--- config.mk ---
export PLATFORM = ihp-sg13g2
export DESIGN_NAME = hci_outstanding_arbiter
export DESIGN_NICKNAME = d
export VERILOG_FILES = /design/src/rtl/hci_outstanding_arbiter.sv
export SDC_FILE = /design/constraint.sdc
export NUM_CORES = 1
export LEC_CHECK = 0
export ABC_AREA = 1
export BUFFER_PORTS_ARGS = -buffer_cell sg13g2_buf_2
export CAP_MARGIN = 20
export CORE_AREA = 17 17 215 218
export CTS_BUF_LIST = sg13g2_buf_16
export DETAILED_ROUTE_END_ITERATION = 8
export DIE_AREA = 0 0 232 235
export SLEW_MARGIN = 10
export SYNTH_ARGS = -nofsm -noshare
export SYNTH_HDL_FRONTEND = slang
export SYNTH_SLANG_ARGS = --single-unit
--- constraint.sdc ---
create_clock -name clk_i -period 4.4 [get_ports clk_i]
set_input_delay 0.66 -clock clk_i [delete_from_list [all_inputs] [get_ports clk_i]]
set_output_delay 0.66 -clock clk_i [all_outputs]
set_load 0.005 [all_outputs]
--- src/rtl/hci_outstanding_arbiter.sv ---
// hci_outstanding_arbiter: round-robin share of one HCI-Outstanding target port among N_INIT initiators.
// Latency: request and response paths are both combinational (zero cycles). A route FIFO returns in-order responses.
// Backpressure: grants stop when the route FIFO is full (registered count). Target response ready follows the ready of the head initiator.
// Optional macro HCI_OUTSTANDING_ARB_PERF_EN adds grant and stall performance counters.
module hci_outstanding_arbiter #(
  parameter int unsigned N_INIT    = 4,
  parameter int unsigned AW        = 32,
  parameter int unsigned DW        = 64,
  parameter int unsigned MAX_OUTST = 8
) (
  input  logic                      clk_i,
  input  logic                      rst_i,
  input  logic                      clear_i,
  input  logic                      enable_i,
  input  logic [N_INIT-1:0]         init_req_valid_i,
  output logic [N_INIT-1:0]         init_req_ready_o,
  input  logic [N_INIT*AW-1:0]      init_req_add_i,
  input  logic [N_INIT-1:0]         init_req_wen_i,
  input  logic [N_INIT*DW/8-1:0]    init_req_be_i,
  input  logic [N_INIT*DW-1:0]      init_req_data_i,
  output logic [N_INIT-1:0]         init_resp_valid_o,
  input  logic [N_INIT-1:0]         init_resp_ready_i,
  output logic [DW-1:0]             init_resp_data_o,
  output logic                      tgt_req_valid_o,
  input  logic                      tgt_req_ready_i,
  output logic [AW-1:0]             tgt_req_add_o,
  output logic                      tgt_req_wen_o,
  output logic [DW/8-1:0]           tgt_req_be_o,
  output logic [DW-1:0]             tgt_req_data_o,
  input  logic                      tgt_resp_valid_i,
  output logic                      tgt_resp_ready_o,
  input  logic [DW-1:0]             tgt_resp_data_i,
  output logic [$clog2(MAX_OUTST):0] outst_cnt_o,
  output logic                      err_o
`ifdef HCI_OUTSTANDING_ARB_PERF_EN
  ,
  output logic [31:0]               perf_gnt_cnt_o,
  output logic [31:0]               perf_stall_cnt_o
`endif
);

  localparam int unsigned IW  = (N_INIT > 1) ? $clog2(N_INIT) : 1;
  localparam int unsigned FAW = (MAX_OUTST > 1) ? $clog2(MAX_OUTST) : 1;
  localparam int unsigned CW  = $clog2(MAX_OUTST) + 1;
  localparam int unsigned BW  = DW / 8;
  localparam logic [IW:0] N_L = (IW+1)'(N_INIT);

  // Arbitration state: round-robin pointer and the offered-but-unaccepted winner.
  logic [IW-1:0]  ptr_q, ptr_d;
  logic           lock_q, lock_d;
  logic [IW-1:0]  lock_idx_q, lock_idx_d;

  // Route FIFO: winner index of every accepted request, popped by responses.
  logic [IW-1:0]  route_q [MAX_OUTST];
  logic [FAW-1:0] wr_q, wr_d, rd_q, rd_d;
  logic [CW-1:0]  cnt_q, cnt_d;
  logic           err_q, err_d;

  logic           full, empty, arb_en;
  logic           win_found;
  logic [IW-1:0]  win_idx;
  logic [IW:0]    sum;
  logic [IW-1:0]  head;
  logic           push, pop;

  assign full   = (cnt_q == CW'(MAX_OUTST));
  assign empty  = (cnt_q == '0);
  assign arb_en = enable_i & ~full & ~rst_i;
  assign head   = route_q[rd_q];

  // Winner selection: a held winner keeps priority, otherwise first requester at or after ptr.
  always_comb begin
    win_found = 1'b0;
    win_idx   = '0;
    sum       = '0;
    if (lock_q && init_req_valid_i[lock_idx_q]) begin
      win_found = 1'b1;
      win_idx   = lock_idx_q;
    end else begin
      for (int k = 0; k < N_INIT; k++) begin
        sum = {1'b0, ptr_q} + (IW+1)'(k);
        if (sum >= N_L) sum = sum - N_L;
        if (!win_found && init_req_valid_i[sum[IW-1:0]]) begin
          win_found = 1'b1;
          win_idx   = sum[IW-1:0];
        end
      end
    end
  end

  assign tgt_req_valid_o = arb_en & win_found;
  assign push            = tgt_req_valid_o & tgt_req_ready_i;

  // Forward the winner's fields to the target and its grant back; all zero when idle.
  always_comb begin
    tgt_req_add_o    = '0;
    tgt_req_wen_o    = 1'b0;
    tgt_req_be_o     = '0;
    tgt_req_data_o   = '0;
    init_req_ready_o = '0;
    for (int i = 0; i < N_INIT; i++) begin
      if (tgt_req_valid_o && (win_idx == IW'(i))) begin
        tgt_req_add_o       = init_req_add_i[i*AW +: AW];
        tgt_req_wen_o       = init_req_wen_i[i];
        tgt_req_be_o        = init_req_be_i[i*BW +: BW];
        tgt_req_data_o      = init_req_data_i[i*DW +: DW];
        init_req_ready_o[i] = tgt_req_ready_i;
      end
    end
  end

  // Steer the target response to the FIFO head; an empty FIFO swallows stray responses.
  always_comb begin
    init_resp_valid_o = '0;
    tgt_resp_ready_o  = 1'b1;
    if (!rst_i && !empty) begin
      tgt_resp_ready_o = init_resp_ready_i[head];
      for (int i = 0; i < N_INIT; i++) begin
        if (head == IW'(i)) init_resp_valid_o[i] = tgt_resp_valid_i;
      end
    end
  end

  assign init_resp_data_o = tgt_resp_data_i;
  assign pop              = tgt_resp_valid_i & ~empty & tgt_resp_ready_o;

  // Next-state for pointer, lock, FIFO pointers, occupancy and sticky error.
  always_comb begin
    ptr_d      = ptr_q;
    lock_d     = tgt_req_valid_o & ~tgt_req_ready_i;
    lock_idx_d = win_idx;
    wr_d       = wr_q;
    rd_d       = rd_q;
    cnt_d      = cnt_q;
    err_d      = err_q | (tgt_resp_valid_i & empty);
    if (push) begin
      ptr_d = (win_idx == IW'(N_INIT-1)) ? '0 : win_idx + IW'(1);
      wr_d  = wr_q + FAW'(1);
    end
    if (pop) rd_d = rd_q + FAW'(1);
    case ({push, pop})
      2'b10:   cnt_d = cnt_q + CW'(1);
      2'b01:   cnt_d = cnt_q - CW'(1);
      default: cnt_d = cnt_q;
    endcase
  end

  // Control registers; reset dominates clear.
  always_ff @(posedge clk_i) begin
    if (rst_i || clear_i) begin
      ptr_q      <= '0;
      lock_q     <= 1'b0;
      lock_idx_q <= '0;
      wr_q       <= '0;
      rd_q       <= '0;
      cnt_q      <= '0;
      err_q      <= 1'b0;
    end else begin
      ptr_q      <= ptr_d;
      lock_q     <= lock_d;
      lock_idx_q <= lock_idx_d;
      wr_q       <= wr_d;
      rd_q       <= rd_d;
      cnt_q      <= cnt_d;
      err_q      <= err_d;
    end
  end

  // Route FIFO storage; contents are meaningless outside the rd..wr window.
  always_ff @(posedge clk_i) begin
    if (push) route_q[wr_q] <= win_idx;
  end

  assign outst_cnt_o = cnt_q;
  assign err_o       = err_q;

`ifdef HCI_OUTSTANDING_ARB_PERF_EN
  logic [31:0] perf_gnt_q, perf_stall_q;

  // Saturating counters of grants and of cycles where a request waited without a grant.
  always_ff @(posedge clk_i) begin
    if (rst_i || clear_i) begin
      perf_gnt_q   <= '0;
      perf_stall_q <= '0;
    end else begin
      if (push && (perf_gnt_q != 32'hFFFF_FFFF)) perf_gnt_q <= perf_gnt_q + 32'd1;
      if ((|init_req_valid_i) && !push && (perf_stall_q != 32'hFFFF_FFFF))
        perf_stall_q <= perf_stall_q + 32'd1;
    end
  end

  assign perf_gnt_cnt_o   = perf_gnt_q;
  assign perf_stall_cnt_o = perf_stall_q;
`else
  // Performance counters are not built in this configuration.
`endif

endmodule

==> results of run 1 <==
-- through the flow --
stage / power [mW] / utilization (%) / setup WS, ps / instance area, µm²
5_1_grt: 1.32 / 36.0 / 716 / 14000
3_5_place_dp: 0.855 / 34.9 / 983 / 13500
6_report: 1.27 / 36.0 / 993 / 14000
3_3_place_gp: 0.851 / 34.9 / 1050 / 13500
4_1_cts: 1.28 / 36.0 / 939 / 14000
2_1_floorplan: 0.637 / - / 1920 / 9360
-- metal layers --
metal	vias up	GRT usage, %	wire length [µm]	share of wire (%)
Metal5	-	0	8	0.018
Metal4	4	0.728	1690	3.8
Metal3	203	16.5	20100	45
Metal2	3625	24.3	22600	51
Metal1	3960	-	-	-
-- worst reg2reg max path, stage delays in order, from the launching register on --
cell and delay, ps:
dfrbpq_1 220, inv_1 110, nand3_1 120, nor2_1 50
nor3_1 230, nand2_2 180, nor2_2 220, inv_2 130
buf_1 210, nor4_1 320, nor2_1 90, a21oi_1 70
-- cell families (layout without fill, tap and decap cells) --
group	Yosys count	after routing	share of synthesized area, %
AND/OR/NAND/NOR	594	594	53.1
flip-flops	35	35	18.8
other	1	35	0.0797
buffers and inverters	153	676	17.3
XOR/XNOR	3	3	0.478
AO/OA/AOI/OAI	92	92	10.2
-- registers in the layout, summed over array words and instances (netlist names), named ones only --
register     flops
err_o            1
outst_cnt_o      4
lock_idx_q       2
lock_q           1
route_q         16
rd_q             3
wr_q             3
ptr_q            2
-- cells in the final DEF (no fill, tap or decap) --
cell type / instances
nor4_2: 5
buf_16: 9
nand2_2: 5
a21oi_1: 32
nand3b_1: 1
o21ai_1: 11
nand4_1: 82
tiehi: 35
and2_1: 2
inv_1: 36
nor2b_1: 8
dfrbpq_1: 35
nor2_2: 5
nor2_1: 47
nand3_1: 19
inv_2: 3
a22oi_1: 48
nor3_1: 14
nor4_1: 1
nand2_1: 394
nor3_2: 2
xnor2_1: 3
nand2b_1: 9
a21oi_2: 1
buf_1: 72
buf_2: 556
-- path summary, 6_finish.rpt --
kind	from	endpoint	slack [ps]	cells past startpoint
min reg2reg	err_o	err_o	280	2
min	err_o	err_o	280	2
max	init_req_valid_i[2]	tgt_req_add_o[21]	990	18
max reg2reg	outst_cnt_o[0]	route_q[0][1]	2320	11
-- report_power, final --
part           switching (mW)  total [mW]  internal (mW)
registers             0.00660       0.459          0.452
clock network           0.115       0.416          0.300
logic                   0.193       0.395          0.202
total                   0.314        1.27          0.954
-- cell type report --
cell class	instances	area, µm²
fillers	2720	24800
multi-input cells	689	5810
repair buffers	628	5570
flip-flops and latches	35	1710
clock buffers	9	408
tie cells	35	254
inverters	34	191
clock inverters	5	27.2
==> flow_metrics.py, run 1 <==
metrics = {
    "synth": {
        "yosys-top-cells-count": "nand2_1, nand4_1, buf_1",
        "yosys_warnings": 1,
        "synthTopCellsByArea": "nand2_1, dfrbpq_1, nand4_1, buf_8, a22oi_1",
        "yosysMostFrequentCell": "nand2_1",
        "synth-seq-area-share_pct": 18.8,
        "synth_area_leader_cell": "nand2_1",
        "synth_top_area_share_pct": 31.4,
        "postSynthCellCount": 878,
        "yosysUniqueCellTypes": 28,
        "netlist_area_um2": 9110,
        "postSynthAreaPerCell_um2": 10.4,
        "yosys_most_used_dff": "dfrbpq_1",
        "ys_ff_latch": 35,
    },
    "critical_path": {
        "cp-end-kind": "output pin",
        "cp_slowest_cell": "nor3_2",
        "start_kind": "input pin",
        "critPathArrivalTime_ps": 2750,
        "path_buf_inv": 6,
        "cp_cell_sequence": "buf_2 -> inv_1 -> nand2_1 -> o21ai_1 -> nor2_1 -> a21oi_2 -> nand3_1 -> nor2b_1 -> nor2_1 -> o21ai_1 -> nand2_2 -> nor3_2 -> buf_1 -> buf_1 -> buf_1 -> nand2_1 -> nand4_1 -> buf_2",
        "cp_top_family": "simple AND/OR/NAND/NOR gates",
        "crit_top_cell": "buf_1",
        "path_class": "in -> out",
        "max_stage_delay_ps": 370,
        "crit_path_max_fanout": 8,
        "crit_required_ps": 3740,
    },
    "clock_network": {
        "cts_buffer_depth": 2,
        "clk_latency_ps": 160,
        "cts_setup_buffers": 0,
        "clock-sinks": 35,
        "clk_pin_slew_worst_paths_ps": 20,
        "clockRootBuffer": "buf_16",
        "cts.hold.buffers_added": 0,
        "cts_htree_levels": 3,
        "cts-buffers-inserted": 9,
        "cts_resized": 0,
        "tritoncts": "built",
    },
    "place": {
        "dp_hpwl_mm": 39.6,
        "place_congestion": 0.695,
        "placed_cells": 1421,
        "port_buffers": 553,
    },
    "cells_and_area": {
        "area_growth_pct": 53.4,
        "final_nets": 1930,
        "final_cells": 1435,
        "num_antenna_cells": 0,
        "drive_above_1_share_pct": 40.8,
    },
    "timing": {
        "whs_ps": 284,
        "finalHoldViolations": 0,
        "report.final.slew_viol_count": 0,
        "tightestPinTransition_ps": 387,
        "setup_tns_ps": 0,
        "fin_crit_ps": 3410,
        "setup_viol": 0,
        "clock_skew_ps": 2.61,
        "rsz0062_at_grt": "no",
        "fmax_ghz": 0.294,
        "slew_headroom_pct": 84.5,
        "fanout_violations": 0,
        "min_period_over_period_pct": 77.4,
    },
    "floorplanning": {
        "die_h_um": 235,
        "core_area_um2": 38800,
        "initial_core_util_pct": 23.5,
        "die_w_um": 232,
        "std_cell_rows": 52,
        "io-pin-count": 682,
        "die_area_um2": 54500,
        "tap_cells": 0,
    },
    "hold_path": {
        "hp-class": "reg -> reg",
    },
    "drt": {
        "wl_mm": 44.4,
        "drt_iter0_markers": 525,
        "vias": 7792,
        "final_antenna_net_count": 0,
        "drcViolationCount": 0,
        "drt_first_pass_iters": 6,
        "wl_per_cell_um": 30.9,
        "via_per_inst": 5.43,
    },
    "grt": {
        "grt_max_degree": 9,
        "first_global_vias": 8039,
        "grt_pass1_wl_mm": 61.5,
        "track_usage_pct": 10.2,
        "grt_overflow": 0,
        "antenna_found_initial": 0,
    },
    "status": {
        "outcome": "finished clean",
    },
    "power": {
        "irDropWorstVdd_uv": 3980,
        "power.density_nw_per_um2": 90.9,
        "cellLeakagePower_nw": 1610,
    },
    "run": {
        "cap_violations": 0,
    },
}
Power figures use the tool's default switching activity.
==> run 2: changes to the inputs <==
--- a/config.mk
+++ b/config.mk
@@ -8,10 +8,10 @@
 export ABC_AREA = 1
 export BUFFER_PORTS_ARGS = -buffer_cell sg13g2_buf_2
 export CAP_MARGIN = 20
-export CORE_AREA = 17 17 215 218
+export CORE_AREA = 17 17 217 220
 export CTS_BUF_LIST = sg13g2_buf_16
 export DETAILED_ROUTE_END_ITERATION = 8
-export DIE_AREA = 0 0 232 235
+export DIE_AREA = 0 0 234 237
 export SLEW_MARGIN = 10
 export SYNTH_ARGS = -nofsm -noshare
 export SYNTH_HDL_FRONTEND = slang
==> constraint.sdc (replaced) <==
create_clock -name clk_i -period 3.45 [get_ports clk_i]
set_input_delay 0.5175 -clock clk_i [delete_from_list [all_inputs] [get_ports clk_i]]
set_output_delay 0.5175 -clock clk_i [all_outputs]
set_load 0.005 [all_outputs]
==> run 2 against run 1 <==
  * Via count grew 1.0%
  * Sequential cell count is the same
  * Final cell count increased by 0.56%
  * Cell area up 0.56%
  * Die area increased by 1.7%
  * Worst setup slack worse by 470 ps
==> flow_metrics.py, run 2 (same netlist as run 1, synthesis figures left out) <==
metrics = {
    "clock_network": {
        "clk_latency_ps": 160,
        "cts-buffers-inserted": 9,
        "clk_pin_slew_worst_paths_ps": 20,
        "clock-sinks": 35,
        "tritoncts": "built",
        "cts_resized": 0,
        "cts_htree_levels": 3,
        "cts_buffer_depth": 2,
        "clockRootBuffer": "buf_16",
        "cts_setup_buffers": 0,
        "cts.hold.buffers_added": 0,
    },
    "grt": {
        "busiest_layer": "Metal2",
        "grt_overflow": 0,
        "first_global_vias": 8122,
        "gr-usage-metal4_pct": 0.770,
        "grt_util_metal2_pct": 24.3,
        "grt_max_degree": 9,
        "antenna_found_initial": 0,
        "track_usage_pct": 10.2,
        "grt_pass1_wl_mm": 62.2,
        "use_metal3_pct": 16.6,
    },
    "timing": {
        "rsz0062_at_grt": "no",
        "fanout_violations": 0,
        "fin_crit_ps": 2930,
        "slew_headroom_pct": 86.7,
        "setup_tns_ps": 0,
        "fmax_ghz": 0.341,
        "worst_slack_ps": 519,
        "setup_viol": 0,
        "finalHoldViolations": 0,
        "clock_skew_ps": 2.74,
        "tightestPinTransition_ps": 335,
        "min_period_over_period_pct": 85.0,
        "report.final.slew_viol_count": 0,
    },
    "power": {
        "power.switching_mw": 0.406,
        "p_comb_share_pct": 31.6,
        "power.density_nw_per_um2": 116,
        "cellLeakagePower_nw": 1690,
        "switching_share_pct": 24.9,
        "p_int_mw": 1.22,
        "irDropWorstVdd_uv": 4100,
        "power_frac_clock_pct": 32.4,
        "seqPwrFrac_pct": 36.0,
    },
    "floorplanning": {
        "initial_core_util_pct": 22.8,
        "tap_cells": 0,
        "io-pin-count": 682,
        "std_cell_rows": 53,
        "die_area_um2": 55500,
        "core_area_um2": 40000,
        "die_w_um": 234,
        "die_h_um": 237,
    },
    "critical_path": {
        "crit_path_max_fanout": 8,
        "cp_cell_sequence": "buf_2 -> inv_1 -> nand2_1 -> o21ai_1 -> nor2_1 -> a21oi_2 -> nand2b_1 -> nand2_1 -> o21ai_1 -> nor2_1 -> nor2_2 -> nand2_2 -> nor2_2 -> buf_1 -> buf_1 -> a22oi_1 -> nand2_1 -> buf_2",
        "crit_top_cell": "nand2_1",
        "crit_required_ps": 2930,
        "start_kind": "input pin",
        "path_class": "in -> out",
        "max_stage_delay_ps": 240,
        "critPathArrivalTime_ps": 2410,
        "cp_slowest_cell": "buf_1",
        "cp-end-kind": "output pin",
        "ff2ff_setup_slack_ps": 1370,
    },
    "cells_and_area": {
        "num_antenna_cells": 0,
        "layout_common_cells": "buf_2, nand2_1, nand4_1",
        "n_fill_cell": 2812,
        "final_nets": 1938,
        "final_area_um2": 14000,
        "layout_commonest_cell": "buf_2",
        "area_growth_pct": 54.2,
        "layout.area.seq_um2": 1710,
        "drive_above_1_share_pct": 40.8,
        "multiInputGateArea_um2": 5810,
        "largest-register": "route_q",
        "largest_reg_flops": 16,
    },
    "place": {
        "place_area_um2": 13600,
        "port_buffers": 553,
        "place_congestion": 0.701,
        "post-place-ws_ps": 516,
        "dp_hpwl_mm": 41.1,
    },
    "drt": {
        "drt_iter0_markers": 415,
        "drt_first_pass_iters": 5,
        "drcViolationCount": 0,
        "vias": 7871,
        "via_per_inst": 5.45,
        "final_antenna_net_count": 0,
        "wl_mm": 45.7,
        "wl_per_cell_um": 31.7,
    },
    "run": {
        "cap_violations": 0,
    },
    "status": {
        "outcome": "finished clean",
    },
    "hold_path": {
        "hp-class": "reg -> reg",
    },
}
==> run 2: changes by cell type in the layout (fill, tap and decap cells not counted), sizes merged <==
cell	before	now
buf	637	645
==> run 2: layout make-up <==
class	instances	share of cell area [%]
Timing Repair Buffer	636	40.2
Tie cell	35	1.81
Multi-Input combinational cell	689	41.4
Inverter	34	1.36
Clock inverter	5	0.194
Sequential cell	35	12.2
Clock buffer	9	2.91
==> run 2: worst paths after layout <==
check                                         start               to  cells past startpoint
worst min register to register                err_o            err_o                      2
worst max-delay path            init_req_valid_i[2]  tgt_req_be_o[3]                     18
worst min-delay path                          err_o            err_o                      2
worst max register to register       outst_cnt_o[0]   outst_cnt_o[3]                     15
==> run 2: critical path: cells and delay by family <==
family / cells / cell delay [ps]
AO/OA/AOI/OAI: 4 / 410
buffers and inverters: 5 / 660
AND/OR/NAND/NOR: 9 / 820
==> run 2: stage by stage <==
step	power [mW]	std cells	hold slack (ps)	utilization, %
after detailed placement	1.10	1429	274	34.0
after floorplan	0.812	912	269	-
after CTS	1.63	1443	280	35.1
after global routing	1.70	1443	312	35.1
final	1.63	1443	280	35.1
after global placement	1.09	1429	274	34.0
==> run 2: power groups by stage <==
stage | Combinational (mW) | Clock [mW] | Sequential, mW
after CTS | 0.514 | 0.532 | 0.585
after global routing | 0.561 | 0.552 | 0.587
after floorplan | 0.226 | 0 | 0.586
after global placement | 0.506 | 0 | 0.589
final | 0.514 | 0.528 | 0.585
after detailed placement | 0.512 | 0 | 0.589
==> run 2: metal layers <==
| layer | share of wire (%) | wire length, µm |
|---|---|---|
| Metal3 | 44 | 20300 |
| Metal5 | 0.042 | 19 |
| Metal2 | 51 | 23300 |
| Metal4 | 4.6 | 2080 |
==> run 3: changes to the inputs <==
--- a/config.mk
+++ b/config.mk
@@ -8,10 +8,10 @@
 export ABC_AREA = 1
 export BUFFER_PORTS_ARGS = -buffer_cell sg13g2_buf_2
 export CAP_MARGIN = 20
-export CORE_AREA = 17 17 217 220
+export CORE_AREA = 17 17 214 217
 export CTS_BUF_LIST = sg13g2_buf_16
 export DETAILED_ROUTE_END_ITERATION = 8
-export DIE_AREA = 0 0 234 237
+export DIE_AREA = 0 0 231 234
 export SLEW_MARGIN = 10
 export SYNTH_ARGS = -nofsm -noshare
 export SYNTH_HDL_FRONTEND = slang
==> constraint.sdc (replaced) <==
create_clock -name clk_i -period 2.47 [get_ports clk_i]
set_input_delay 0.3705 -clock clk_i [delete_from_list [all_inputs] [get_ports clk_i]]
set_output_delay 0.3705 -clock clk_i [all_outputs]
set_load 0.005 [all_outputs]
==> run 3 against run 2 <==
  * Non-clock buffer count grew 21
  * Cell area grew 3.8%
  * Die area shrank 2.5%
  * Clock skew shrank 1.1 ps
  * Total power grew 41%
  * Register-to-register slack lost 830 ps
==> flow_metrics.py, run 3 (same netlist as run 1, synthesis figures left out) <==
metrics = {
    "grt": {
        "grt_overflow": 0,
        "grt_max_degree": 9,
        "use_metal3_pct": 16.7,
        "track_usage_pct": 10.3,
        "antenna_found_initial": 0,
        "grt_util_metal2_pct": 25.0,
        "grt_pass1_wl_mm": 62.4,
        "busiest_layer": "Metal2",
        "first_global_vias": 8070,
        "gr-usage-metal4_pct": 0.618,
    },
    "clock_network": {
        "clk_pin_slew_worst_paths_ps": 20,
        "cts_buffer_depth": 2,
        "tritoncts": "built",
        "clock-sinks": 35,
        "cts.hold.buffers_added": 0,
        "clockRootBuffer": "buf_16",
        "cts-buffers-inserted": 9,
        "cts_htree_levels": 3,
        "clk_latency_ps": 160,
    },
    "critical_path": {
        "start_kind": "input pin",
        "max_stage_delay_ps": 150,
        "crit_path_max_fanout": 8,
        "cp_slowest_cell": "buf_4",
        "ff2ff_setup_slack_ps": 540,
        "crit_cells": 20,
        "cp_top_family": "simple AND/OR/NAND/NOR gates",
        "cp_cell_sequence": "buf_2 -> inv_1 -> nand2_1 -> o21ai_1 -> nor2_1 -> a21oi_2 -> nand3b_1 -> nand3_1 -> o21ai_1 -> nor2_1 -> nor2_2 -> inv_2 -> nand2_2 -> nor2_2 -> buf_4 -> buf_4 -> buf_1 -> nand2_1 -> nand4_1 -> buf_2",
        "path_class": "in -> out",
        "cp-end-kind": "output pin",
        "r2r_cells": 13,
        "r2r_end": "route_q[7][0]",
        "critPathArrivalTime_ps": 2010,
        "path_buf_inv": 7,
        "r2r-start": "outst_cnt_o[0]",
        "crit_end": "tgt_req_data_o[61]",
        "crit_required_ps": 2100,
        "crit_start": "init_req_valid_i[2]",
    },
    "floorplanning": {
        "die_h_um": 234,
        "std_cell_rows": 52,
        "die_w_um": 231,
        "initial_core_util_pct": 23.6,
        "core_area_um2": 38600,
        "tap_cells": 0,
        "die_area_um2": 54100,
        "io-pin-count": 682,
    },
    "cells_and_area": {
        "largest_reg_flops": 16,
        "final_area_um2": 14600,
        "final_nets": 1959,
        "n_fill_cell": 2677,
        "layout_common_cells": "buf_2, nand2_1, nand4_1",
        "largest-register": "route_q",
        "area_growth_pct": 60.1,
        "final_cells": 1464,
        "layout_commonest_cell": "buf_2",
        "drive_above_1_share_pct": 44.0,
        "num_antenna_cells": 0,
        "postLayoutCoreUtil_pct": 37.8,
    },
    "timing": {
        "fanout_violations": 0,
        "fin_crit_ps": 2380,
        "tightestPinTransition_ps": 310,
        "report.final.slew_viol_count": 0,
        "setup_viol": 0,
        "finalHoldViolations": 0,
        "rsz0062_at_grt": "yes",
        "min_period_over_period_pct": 96.5,
        "whs_ps": 286,
        "setup_tns_ps": 0,
        "slew_headroom_pct": 87.6,
        "worst_slack_ps": 86.8,
        "fmax_ghz": 0.420,
        "clock_skew_ps": 1.68,
    },
    "power": {
        "irDropWorstVdd_uv": 5280,
        "p_total_mw": 2.30,
        "power.density_nw_per_um2": 158,
        "cellLeakagePower_nw": 1580,
    },
    "drt": {
        "via_per_inst": 5.44,
        "wl_per_cell_um": 30.7,
        "drt_first_pass_iters": 5,
        "wl_mm": 45.0,
        "drcViolationCount": 0,
        "vias": 7970,
        "final_antenna_net_count": 0,
        "drt_iter0_markers": 577,
    },
    "place": {
        "placed_cells": 1443,
        "place_congestion": 0.719,
        "place_area_um2": 14000,
        "post-place-ws_ps": 28.4,
        "dp_hpwl_mm": 40.2,
        "port_buffers": 553,
    },
    "hold_path": {
        "hp-class": "reg -> reg",
    },
    "run": {
        "cap_violations": 0,
    },
    "status": {
        "outcome": "finished clean",
    },
}
[run 3: cell count changes in the layout (fill, tap and decap cells not counted), moves of 14 or more]
cell   delta
buf_1    -32
buf_2    +25
buf_4    +14
buf_8    +14
[run 3: where the power goes]
part	switching (mW)	internal, mW	total [mW]
registers	0.0119	0.806	0.818
logic	0.352	0.394	0.746
clock network	0.198	0.534	0.734
[run 3: metal layers]
metal	vias to the layer above	routed length, µm
Metal5	-	22
Metal4	2	2320
Metal3	265	20200
Metal2	3688	22500
Metal1	4015	-
[run 3: worst min path at each step]
stage	start	to	slack [ps]	depth (start not counted)
2_1_floorplan	err_o	err_o	270	2
6_report	err_o	err_o	290	2
3_3_place_gp	err_o	err_o	270	2
5_1_grt	err_o	err_o	300	2
3_5_place_dp	err_o	err_o	280	2
4_1_cts	err_o	err_o	280	2
[run 3: area by class of cell]
class                      instances  area, µm²  area share, %
clock buffer                       9        408           2.80
sequential                        35       1720           11.8
timing repair buffer             657       6170           42.3
multi-input combinational        689       5810           39.9
inverter                          34        191           1.31
clock inverter                     5       27.2          0.187
tie                               35        254           1.74
[run 3: timing repair]
| action | in CTS | in global routing |
|---|---|---|
| setup buffers | 0 | 7 |
| resized for setup | 1 | 41 |
| setup endpoints to repair | 4 | 105 |
| pin swaps | 0 | 13 |
[run 3: worst reg2reg max path: stages, from the launching register on]
cell      delay (ps)
dfrbpq_1         220
inv_1            100
nand3_1          120
nor2_1            60
nor3_1           210
nand2_2          170
nor2_2           200
inv_2            100
buf_1            150
nor3_2           120
inv_1             60
nor2_1           170
nor2_1            70
a21oi_1           60
